`src/rtl/node_ctrl_pkg.sv`:
```
// Shared types and constants for the layer-node controllers.
package node_ctrl_pkg;

  typedef enum logic [1:0] {
    IDLE  = 2'd0,
    MAC   = 2'd1,
    DRAIN = 2'd2,
    OUT   = 2'd3
  } state_t;

  localparam logic [31:0] FP_ZERO    = 32'h0000_0000;
  localparam logic [31:0] FP_ONE     = 32'h3F80_0000;
  localparam logic [31:0] FP_NEG_ONE = 32'hBF80_0000;

endpackage

```
`src/rtl/fp_relu.sv`:
```
// Combinational ReLU on an IEEE-754 single: any value with the sign bit set
// (including -0.0 and negative NaN) clamps to +0.0, everything else passes.
module fp_relu
  import node_ctrl_pkg::*;
(
  input  logic [31:0] a,
  output logic [31:0] y
);

  assign y = a[31] ? FP_ZERO : a;

endmodule

```
`src/rtl/node_mac_sequencer.sv`:
```
// Time-multiplexed node: one shared multiplier and adder compute
// ReLU(sum A[i]*W[i]) over N_INPUTS pairs, then offer the result downstream.
module node_mac_sequencer
  import node_ctrl_pkg::*;
#(
  parameter int N_INPUTS = 15,
  parameter int ADDR_W   = 4
) (
  input  logic              clk,
  input  logic              rst_n,
  input  logic              start,
  output logic              busy,
  output logic [ADDR_W-1:0] act_addr,
  input  logic [31:0]       act_data,
  output logic [ADDR_W-1:0] w_addr,
  input  logic [31:0]       w_data,
  output logic [31:0]       mul_x,
  output logic [31:0]       mul_y,
  input  logic [31:0]       mul_z,
  output logic [31:0]       add_a,
  output logic [31:0]       add_b,
  input  logic [31:0]       add_out,
  output logic [31:0]       out_data,
  output logic              out_valid,
  input  logic              out_ready
);

  localparam logic [ADDR_W-1:0] LAST_IDX = ADDR_W'(N_INPUTS - 1);

  state_t            state_q, state_d;
  logic [ADDR_W-1:0] idx_q, idx_d;
  logic [31:0]       acc_q, acc_d;
  logic [31:0]       prod_r_q, prod_r_d;
  logic [31:0]       out_data_q, out_data_d;
  logic              out_valid_q, out_valid_d;
  logic [31:0]       relu_y;
  state_t            dbg_state;

  assign dbg_state = state_q;

  fp_relu u_relu (
    .a (add_out),
    .y (relu_y)
  );

  // Output handshake: out_valid stays high with out_data frozen until the
  // cycle where out_valid && out_ready, which is the single transfer.
  always_comb begin
    state_d     = state_q;
    idx_d       = idx_q;
    acc_d       = acc_q;
    prod_r_d    = prod_r_q;
    out_data_d  = out_data_q;
    out_valid_d = out_valid_q;
    act_addr    = '0;
    mul_x       = FP_ZERO;
    mul_y       = FP_ZERO;
    add_a       = FP_ZERO;
    add_b       = FP_ZERO;
    case (state_q)
      IDLE: begin
        if (start) begin
          state_d = MAC;
          idx_d   = '0;
          acc_d   = FP_ZERO;
        end
      end
      MAC: begin
        act_addr = idx_q;
        mul_x    = act_data;
        mul_y    = w_data;
        prod_r_d = mul_z;
        // The product registered last cycle is accumulated one cycle late.
        if (idx_q != '0) begin
          add_a = acc_q;
          add_b = prod_r_q;
          acc_d = add_out;
        end
        if (idx_q == LAST_IDX) begin
          idx_d   = '0;
          state_d = DRAIN;
        end else begin
          idx_d = idx_q + 1'b1;
        end
      end
      DRAIN: begin
        add_a       = acc_q;
        add_b       = prod_r_q;
        acc_d       = add_out;
        out_data_d  = relu_y;
        out_valid_d = 1'b1;
        state_d     = OUT;
      end
      OUT: begin
        if (out_ready) begin
          out_valid_d = 1'b0;
          state_d     = IDLE;
        end
      end
      default: state_d = IDLE;
    endcase
  end

  always_ff @(posedge clk or negedge rst_n) begin
    if (!rst_n) begin
      state_q     <= IDLE;
      idx_q       <= '0;
      acc_q       <= FP_ZERO;
      prod_r_q    <= FP_ZERO;
      out_data_q  <= FP_ZERO;
      out_valid_q <= 1'b0;
    end else begin
      state_q     <= state_d;
      idx_q       <= idx_d;
      acc_q       <= acc_d;
      prod_r_q    <= prod_r_d;
      out_data_q  <= out_data_d;
      out_valid_q <= out_valid_d;
    end
  end

  assign w_addr    = act_addr;
  assign busy      = (state_q == MAC) || (state_q == DRAIN);
  assign out_data  = out_data_q;
  assign out_valid = out_valid_q;

endmodule
```
`config.mk`:
```
export PLATFORM = ihp-sg13g2
export DESIGN_NAME = node_mac_sequencer
export DESIGN_NICKNAME = d
export VERILOG_FILES = /design/src/rtl/node_ctrl_pkg.sv /design/src/rtl/fp_relu.sv /design/src/rtl/node_mac_sequencer.sv
export SDC_FILE = /design/constraint.sdc
export NUM_CORES = 1
export LEC_CHECK = 0
export ABC_CLOCK_PERIOD_IN_PS = 2080
export BUFFER_PORTS_ARGS = -buffer_cell sg13g2_buf_2
export CAP_MARGIN = 20
export CORE_MARGIN = 25
export CORE_UTILIZATION = 50
export CTS_CLUSTER_DIAMETER = 80
export DETAILED_ROUTE_END_ITERATION = 8
export GPL_TIMING_DRIVEN = 1
export PLACE_DENSITY = 0.84
export RECOVER_POWER = 100
export SYNTH_ARGS = -nofsm -noshare
export SYNTH_HDL_FRONTEND = slang
export SYNTH_SLANG_ARGS = --single-unit
```
`constraint.sdc`:
```
create_clock -name clk -period 2.08 [get_ports clk]
set_input_delay 0.52 -clock clk [delete_from_list [all_inputs] [get_ports clk]]
set_output_delay 0.52 -clock clk [all_outputs]
set_load 0.02 [all_outputs]
```
==> results_dict.tcl, run 1 <==
set metrics [dict create \
    endpoint_kind "output port" \
    dieArea_sq_um 38500 \
    setup_viol 0 \
    syn_area_sq_um 10700 \
    reg2reg_depth 8 \
    ys_types 21 \
    whs_path_depth 2 \
    reg2reg_slack_ps 360 \
    grt_usage 0.104 \
    wl_per_cell_um 29.4 \
    clock.fmax_mhz 510 \
    cts-root-buf "buf_8" \
    skew_ps 10.9 \
    tap_cells 0 \
    timing.rr.end "prod_r_q[17]" \
    clkLatencyLatePin_ps 300 \
    setup.worst_path.start_class "register" \
    die_y_um 196 \
    violations "fanout limit" \
    grt_pass1_vias 6052 \
    cts_tree "done" \
    slew_headroom 0.898 \
    gp_congestion 0.681 \
    outcome "complete, but fails checks" \
    hold_viol_final 0 \
    cts_num_sinks 102 \
    fp-row-count 38 \
    totalWireLength_um 30600 \
    tightest_slew_ps 257 \
    hold_class "reg2reg" \
    fin_tns_setup_ps 0 \
    ios 302 \
    dp_hpwl_um 25700 \
    synthCells 665 \
    fin_crit_ps 1960 \
    p_total_w 0.0120 \
    path_clk_slew_ps 30 \
    drive_above_1_share 0.212 \
    yosysSeqAreaShare 0.468 \
    fin_crit_sh 0.943 \
    finalWorstSetupSlack_ps 119 \
    dr.first_iter.drc_count 338 \
    port_buffers 300 \
    antenna_found_initial 0 \
    drc 0 \
    hold_ws_ps 279 \
    cp.arrival_ps 1440 \
    critPathKind "reg2out" \
    grt_setup_unrepaired "no" \
    viasPerCell 5.58 \
    fin_nets 1164 \
    cts_made_buffers 17 \
    whs_endpoint "out_data[12]" \
    power.density_nw_per_um2 834 \
    grt_start_max_net_pins 17 \
    p_leak_nw 504 \
    syn_to_final_growth_pct 34.3 \
    htreeDepth 4 \
    start_util 0.511 \
    place_ws_ps 166 \
    synth_ff_type "dfrbpq_1" \
    synth_nets 797 \
    max-cap-violations 0 \
    num_vias 5799 \
    ant_nets 0 \
    n_antenna_cell 0 \
    min-delay-start "out_data[12]" \
    required_ps 1560 \
    core_area_sq_um 20900 \
    ys_ff_latch 102 \
    firstDrtPassIters 4 \
    drv_fanout 1 \
    worstReg2RegStart "dbg_state[0]" \
    grt_pass1_wl_um 45200 \
    slew_violations 0 \
    ir_worst_vdd_uv 12700 \
    die_w_um 196 \
    yosys_warnings 1 \
    ctsLongestPathBuffers 2 \
    syn_area_per_cell_sq_um 16.1 \
    path_max_fanout 8 \
    grt_overflow 0 \
]
[sequential cells by signal, summed over array words and instances, names as in the netlist]
register and cells:
acc_q 32, prod_r_q 32, out_data 31, idx_q 4, dbg_state 2, out_valid 1
[synth_stat cells, types with 4 or more instances]
cell | count | area share
nor2_1 | 5 | 0.0034
buf_4 | 6 | 0.0082
dfrbpq_1 | 102 | 0.47
buf_1 | 49 | 0.033
buf_2 | 14 | 0.012
nand2_1 | 67 | 0.046
nand3b_1 | 32 | 0.038
mux2_1 | 64 | 0.11
nand3_1 | 69 | 0.059
nor2b_1 | 4 | 0.0034
inv_1 | 7 | 0.0036
nand2b_1 | 33 | 0.028
and2_1 | 131 | 0.11
nand4_1 | 35 | 0.036
o21ai_1 | 41 | 0.035
[cells by family (layout without fill, tap and decap cells)]
family / count (synthesis) / after routing / synth area share
muxes: 64 / 64 / 0.109
AOI/OAI and AO/OA: 44 / 44 / 0.0379
buffers and inverters: 76 / 451 / 0.0569
other: 1 / 1 / 0.000680
and+or+nand+nor: 378 / 378 / 0.328
DFF: 102 / 102 / 0.468
[worst max-delay path: stages (launching register included)]
cell,delay (ps)
dfrbpq_1,220
nand2b_1,190
o21ai_1,120
buf_2,130
buf_2,130
buf_2,130
and2_1,100
buf_1,120
[metrics by stage]
step	util	cells	cell area [sq um]
after floorplan	-	665	10700
after global placement	0.655	1008	13700
after detailed placement	0.655	1008	13700
after CTS	0.696	1040	14500
after global routing	0.686	1040	14300
final	0.686	1040	14300
[final cells by class]
class | instances | area [sq um]
Fill cell | 1072 | 6560
Multi-Input combinational cell | 486 | 5070
Sequential cell | 102 | 5000
Timing Repair Buffer | 417 | 3420
Clock buffer | 17 | 749
Clock inverter | 10 | 54.4
Inverter | 7 | 38.1
Tie cell | 1 | 7.26
[report_power, final]
part           total [W]  switching, W  internal [W]
clock network    0.00175      0.000582       0.00117
registers        0.00435      0.000415       0.00394
logic            0.00586       0.00337       0.00249
total             0.0120       0.00437       0.00759
[metal layers]
| metal | global-route usage | vias up | wire, um |
|---|---|---|---|
| Metal5 | 0 | - | 6 |
| Metal4 | 0 | 2 | 655 |
| Metal3 | 0.172 | 134 | 14300 |
| Metal2 | 0.252 | 2602 | 15600 |
| Metal1 | - | 3061 | - |
[worst max-delay path by stage]
stage | cells after the start | startpoint | end
2_1_floorplan | 7 | dbg_state[1] | w_addr[0]
3_3_place_gp | 7 | dbg_state[0] | mul_x[28]
3_5_place_dp | 7 | dbg_state[0] | mul_x[28]
4_1_cts | 8 | dbg_state[1] | add_a[3]
5_1_grt | 7 | dbg_state[1] | add_b[5]
6_report | 7 | dbg_state[1] | add_a[3]
[cells in the final DEF, fill, tap and decap left out]
cell type and count:
tielo 1, nand3b_1 32, a21oi_1 1, a22oi_1 1, a21o_1 1, dfrbpq_1 102, nand2_1 67, mux2_1 64
buf_16 16, nand2b_1 33, nand3_1 69, or4_1 1, o21ai_1 41, buf_2 199, nor2b_2 1, and2_1 131
nor4_2 1, inv_1 17, nor2_1 5, nor2b_1 3, buf_8 3, buf_1 216, nand4_1 35
[timing repair]
item,4_1_cts,5_1_grt
gates resized for setup,3,8
pin swaps,1,0
hold buffers,0,0
hold endpoints to repair,0,0
setup endpoints to repair,95,64
setup buffers,5,0
cloned,0,0
No activity file was read; power rests on OpenSTA's default activity.
==> inputs of run 2 (changes only) <==
- ABC_CLOCK_PERIOD_IN_PS: 2080 -> unset
- CORE_UTILIZATION: 50 -> 53
- PLACE_DENSITY: 0.84 -> 0.95
==> run 2 against run 1 <==
Net effect:
- the flow still finishes with violations (fanout limit)
- final area is 1.4% lower
- cell count decreased by 0.87%
- worst setup slack got worse by 17 ps
- sequential power about the same
- non-clock buffer count down 9
- worst hold slack worse by 0.99 ps
- sequential share of layout area grew 0.50 points
- critical path type unchanged
- critical endpoint is now mul_x[9]
==> results_dict.tcl, run 2 (synthesized netlist as in run 1, its figures left out) <==
set metrics [dict create \
    fill_cells 978 \
    outcome "complete, but fails checks" \
    fin_tns_setup_ps 0 \
    power.density_nw_per_um2 833 \
    totalWireLength_um 31400 \
    path_cells "nor2b_1 > buf_2 > buf_1 > buf_1 > and2_1 > buf_1" \
    reg2reg_depth 8 \
    path_clk_slew_ps 30 \
    grt_pass1_wl_um 45600 \
    postCtsHoldBufs 0 \
    intPower_w 0.00737 \
    p_leak_nw 447 \
    cts_made_buffers 17 \
    critPathKind "reg2out" \
    cpMostUsedCell "buf_1" \
    slew_violations 0 \
    max-cap-violations 0 \
    hold_ws_ps 278 \
    tightest_slew_ps 236 \
    drv_fanout 1 \
    syn_to_final_growth_pct 32.4 \
    placed_cell_area_sq_um 13600 \
    start_util 0.541 \
    skew_ps 4.75 \
    fin_nets 1155 \
    ios 302 \
    n_antenna_cell 0 \
    cts_setup_buffers 0 \
    violations "fanout limit" \
    grt_setup_unrepaired "no" \
    worstReg2RegStart "dbg_state[0]" \
    tap_cells 0 \
    grt_pass1_vias 5955 \
    antenna_found_initial 0 \
    swShare 0.373 \
    cp_slowest_stage_delay_ps 250 \
    viasPerCell 5.84 \
    grt_overflow 0 \
    fin_crit_ps 1980 \
    die_w_um 192 \
    core_area_sq_um 19700 \
    seqPwrFrac 0.372 \
    fp-row-count 37 \
    wl_per_cell_um 30.5 \
    die_y_um 192 \
    reg2reg_slack_ps 350 \
    firstDrtPassIters 5 \
    drive_above_1_share 0.154 \
    endpoint_kind "output port" \
    cts-root-buf "buf_8" \
    p_sw_w 0.00439 \
    path_buf_inv 4 \
    ctsLongestPathBuffers 2 \
    final_common_cell "buf_1" \
    ant_nets 0 \
    clkLatencyLatePin_ps 290 \
    fin_area_sq_um 14100 \
    layout_common_cells "268 x buf_1, 140 x buf_2, 131 x and2_1" \
    dieArea_sq_um 36800 \
    min-delay-start "out_data[0]" \
    required_ps 1560 \
    cts_num_sinks 102 \
    hold_class "reg2reg" \
    cp.arrival_ps 1460 \
    cts_resized 0 \
    ir_worst_vdd_uv 12700 \
    grt_start_max_net_pins 17 \
    setup_viol 0 \
    whs_path_depth 2 \
    port_buffers 300 \
    fin_crit_sh 0.951 \
    timing.rr.end "acc_q[31]" \
    drc 0 \
    whs_endpoint "out_data[0]" \
    htreeDepth 4 \
    comb_power_share 0.480 \
    slew_headroom 0.906 \
    gp_congestion 0.643 \
    cts_tree "done" \
    dr.first_iter.drc_count 453 \
    cp_top_family "buffers and inverters" \
    path_max_fanout 8 \
    grt_usage 0.111 \
    num_vias 6017 \
    setup.worst_path.start_class "register" \
    dp_hpwl_um 26600 \
    hold_viol_final 0 \
    p_clk_frac 0.149 \
    cp_slowest_cell "dfrbpq_1" \
    clock.fmax_mhz 505 \
]
==> run 2: area by class of cell <==
cell class,count,area [sq um],share of cell area
tie,1,7.26,0.000514
clock inverter,10,54.4,0.00385
clock buffer,17,749,0.0530
inverter,7,38.1,0.00270
multi-input combinational,486,5070,0.359
sequential,102,5000,0.354
timing repair buffer,408,3220,0.228
==> run 2: worst reg2reg max path, stage by stage, from the launching register on <==
cell	delay, ps
dfrbpq_1	250
buf_1	190
buf_1	200
buf_1	200
buf_1	220
buf_1	170
mux2_1	180
nand2_1	50
nand4_1	130
==> run 2: worst max-delay path by stage <==
stage,start,endpoint,slack (ps),cells past startpoint
CTS,dbg_state[0],add_b[9],4,6
detailed placement,dbg_state[1],add_b[9],350,6
global route,dbg_state[1],add_b[2],20,6
floorplan,dbg_state[1],w_addr[0],590,7
global placement,dbg_state[1],add_b[7],390,6
finish,dbg_state[0],mul_x[9],100,6
==> run 2: per-stage QoR <==
step,std cells,utilization,total power [W],worst slack (ps)
final,1031,0.716,0.0118,102
after global routing,1031,0.716,0.0124,15.2
after CTS,1031,0.731,0.0122,3.66
after floorplan,665,-,0.00809,587
after global placement,1004,0.690,0.0102,385
after detailed placement,1004,0.690,0.0104,347
==> run 2: metal layers <==
layer / vias up / global-route usage / routed length [um]
Metal1: 3050 / - / -
Metal2: 2758 / 0.284 / 16400
Metal3: 207 / 0.173 / 13900
Metal4: 2 / 0.00134 / 1080
Metal5: - / 0 / 43
==> run 2: power groups by stage <==
stage,registers [W],logic (W),clock network (W)
detailed placement,0.00440,0.00598,0
finish,0.00437,0.00564,0.00175
CTS,0.00438,0.00601,0.00177
floorplan,0.00435,0.00374,0
global placement,0.00438,0.00581,0
global route,0.00446,0.00611,0.00184
==> inputs of run 3 (changes only) <==
- CORE_UTILIZATION: 53 -> 52
- SYNTH_HIERARCHICAL: unset -> 1
==> run 3 against run 2 <==
Net effect:
- the flow still finishes with violations (fanout limit)
- core utilization decreased by 2.7 points
- sequential share of layout area increased by 5.1 points
- cell count decreased by 16%
- clock skew increased by 1.0 ps
- largest cell class is now sequential cells
==> results_dict.tcl, run 3 <==
set metrics [dict create \
    path_clk_slew_ps 40 \
    slew_violations 0 \
    cp_slowest_stage_delay_ps 240 \
    power.density_nw_per_um2 755 \
    synth_commonest_cells "132 x and2_1, 103 x dfrbpq_1, 65 x mux2_1" \
    totalWireLength_um 27300 \
    cts_tree "done" \
    endpoint_kind "output port" \
    fin_nets 990 \
    grt_setup_unrepaired "no" \
    ys_types 24 \
    hold_ws_ps 284 \
    dp_hpwl_um 23300 \
    hold_class "reg2reg" \
    ys_ff_latch 103 \
    viasPerCell 5.26 \
    tap_cells 0 \
    drv_fanout 1 \
    synth-compound-area-share 0.0427 \
    postCtsHoldBufs 0 \
    port_buffers 301 \
    cts-root-buf "buf_4" \
    violations "fanout limit" \
    synth_comb_area_leader "simple AND/OR/NAND/NOR gates" \
    final_core_util 0.689 \
    fill_cells 929 \
    hold_viol_final 0 \
    outcome "complete, but fails checks" \
    htreeDepth 4 \
    antenna_found_initial 0 \
    path_cells "or4_1 > a21o_2 > buf_8 > buf_2 > and2_1 > buf_1" \
    p_leak_nw 431 \
    die_w_um 187 \
    grt_start_max_net_pins 17 \
    fin_tns_setup_ps 0 \
    yosysSeqAreaShare 0.515 \
    wl_per_cell_um 31.5 \
    synth_ff_type "dfrbpq_1" \
    synth_top_area_frac 0.515 \
    fin_crit_ps 1990 \
    slew_headroom 0.893 \
    dieArea_sq_um 35100 \
    ctsLongestPathBuffers 2 \
    cts_made_buffers 17 \
    synth_simple_gate_area_frac 0.236 \
    grt_pass1_wl_um 39100 \
    synth.area.top_cells "dfrbpq_1 51%, and2_1 12%, mux2_1 12%" \
    synth_largest_area_cell "dfrbpq_1" \
    start_util 0.542 \
    syn_area_sq_um 9810 \
    firstDrtPassIters 5 \
    setup_viol 0 \
    ir_worst_vdd_uv 27200 \
    synth_nets 640 \
    path_max_fanout 8 \
    drc 0 \
    drive_above_1_share 0.271 \
    ios 302 \
    cp.arrival_ps 1470 \
    gp_congestion 0.615 \
    clock.fmax_mhz 502 \
    cp_slowest_cell "or4_1" \
    skew_ps 5.75 \
    fp-row-count 35 \
    multi_input_area_sq_um 3900 \
    dr.first_iter.drc_count 222 \
    seqCellArea_sq_um 5050 \
    synthCells 508 \
    n_antenna_cell 0 \
    core_area_sq_um 18100 \
    ant_nets 0 \
    setup.worst_path.start_class "register" \
    clkLatencyLatePin_ps 330 \
    synth_most_common_cell "and2_1" \
    fin_crit_sh 0.957 \
    max-cap-violations 0 \
    die_y_um 187 \
    num_vias 4547 \
    cts_num_sinks 103 \
    required_ps 1560 \
    synth-xor-area-share 0 \
    layout_common_cells "214 x buf_1, 160 x buf_2, 132 x and2_1" \
    grt_pass1_vias 4787 \
    synthMuxAreaShare 0.120 \
    yosys_warnings 4 \
    grt_overflow 0 \
    syn_area_per_cell_sq_um 19.3 \
    critPathKind "reg2out" \
    tightest_slew_ps 269 \
    reg2reg_slack_ps 320 \
    syn_to_final_growth_pct 27.2 \
    final_common_cell "buf_1" \
    grt_usage 0.101 \
]
==> run 3: cell types whose count changed after synthesis, moves of 5 or more <==
| cell | before | now |
|---|---|---|
| buf_1 | 49 | 6 |
| nand4_1 | 35 | 0 |
| buf_8 | 0 | 20 |
| nand2_2 | 0 | 28 |
| nand3_1 | 69 | 0 |
| nand3b_1 | 32 | 0 |
| nand2b_1 | 33 | 1 |
| nor2b_2 | 0 | 31 |
| o21ai_1 | 41 | 36 |
| nand2_1 | 67 | 43 |
==> run 3: final timing paths <==
check	startpoint	endpoint	cells past startpoint
max reg2reg	dbg_state[0]	prod_r_q[31]	7
min in group asynchronous	rst_n	acc_q[7]	1
max	idx_q[0]	add_b[25]	6
min	acc_q[18]	acc_q[18]	2
max in group asynchronous	rst_n	out_data[28]	3
min reg2reg	acc_q[18]	acc_q[18]	2
==> run 3: critical path, delay by kind of cell, from the launching register on <==
| family | cells | cell delay [ps] |
|---|---|---|
| and+or+nand+nor | 2 | 350 |
| buffers and inverters | 3 | 350 |
| DFF | 1 | 230 |
| AOI/OAI and AO/OA | 1 | 210 |
==> run 3: where the power goes <==
group          internal, W  switching [W]
Combinational      0.00172        0.00236
Clock             0.000593       0.000483
Sequential         0.00392       0.000326
Total              0.00624        0.00317
==> run 3: cell families (layout without fill, tap and decap cells) <==
| family | Yosys count | after routing |
|---|---|---|
| AND/OR/NAND/NOR | 246 | 246 |
| AO/OA/AOI/OAI | 44 | 44 |
| multiplexers | 65 | 65 |
| buffers and inverters | 49 | 406 |
| flip-flops | 103 | 103 |
| other | 1 | 1 |
==> run 3: routing by layer <==
metal / wire length (um) / global-route usage
Metal3: 11400 / 0.148
Metal5: 0 / 0
Metal4: 470 / 0.00149
Metal2: 15400 / 0.266
==> run 3: metrics by stage <==
step | instance area [sq um] | setup slack, ps | instances | power (W)
2_1_floorplan | 9810 | 627 | 508 | 0.00748
3_3_place_gp | 12300 | 400 | 839 | 0.00849
3_5_place_dp | 12300 | 302 | 839 | 0.00863
4_1_cts | 12800 | 7.46 | 865 | 0.00974
5_1_grt | 12500 | 12.4 | 865 | 0.00994
6_report | 12500 | 88.4 | 865 | 0.00941
==> run 3: layout make-up <==
class	count	share of cell area
clock inverters	9	0.00393
repair buffers	376	0.245
tie cells	1	0.000582
inverters	4	0.00175
clock buffers	17	0.0314
flip-flops and latches	103	0.405
multi-input cells	355	0.313
==> run 3: what timing repair did <==
| item | in CTS | in global routing |
|---|---|---|
| gates resized for setup | 0 | 6 |
| setup endpoints to repair | 0 | 71 |
| setup buffers | 0 | 0 |
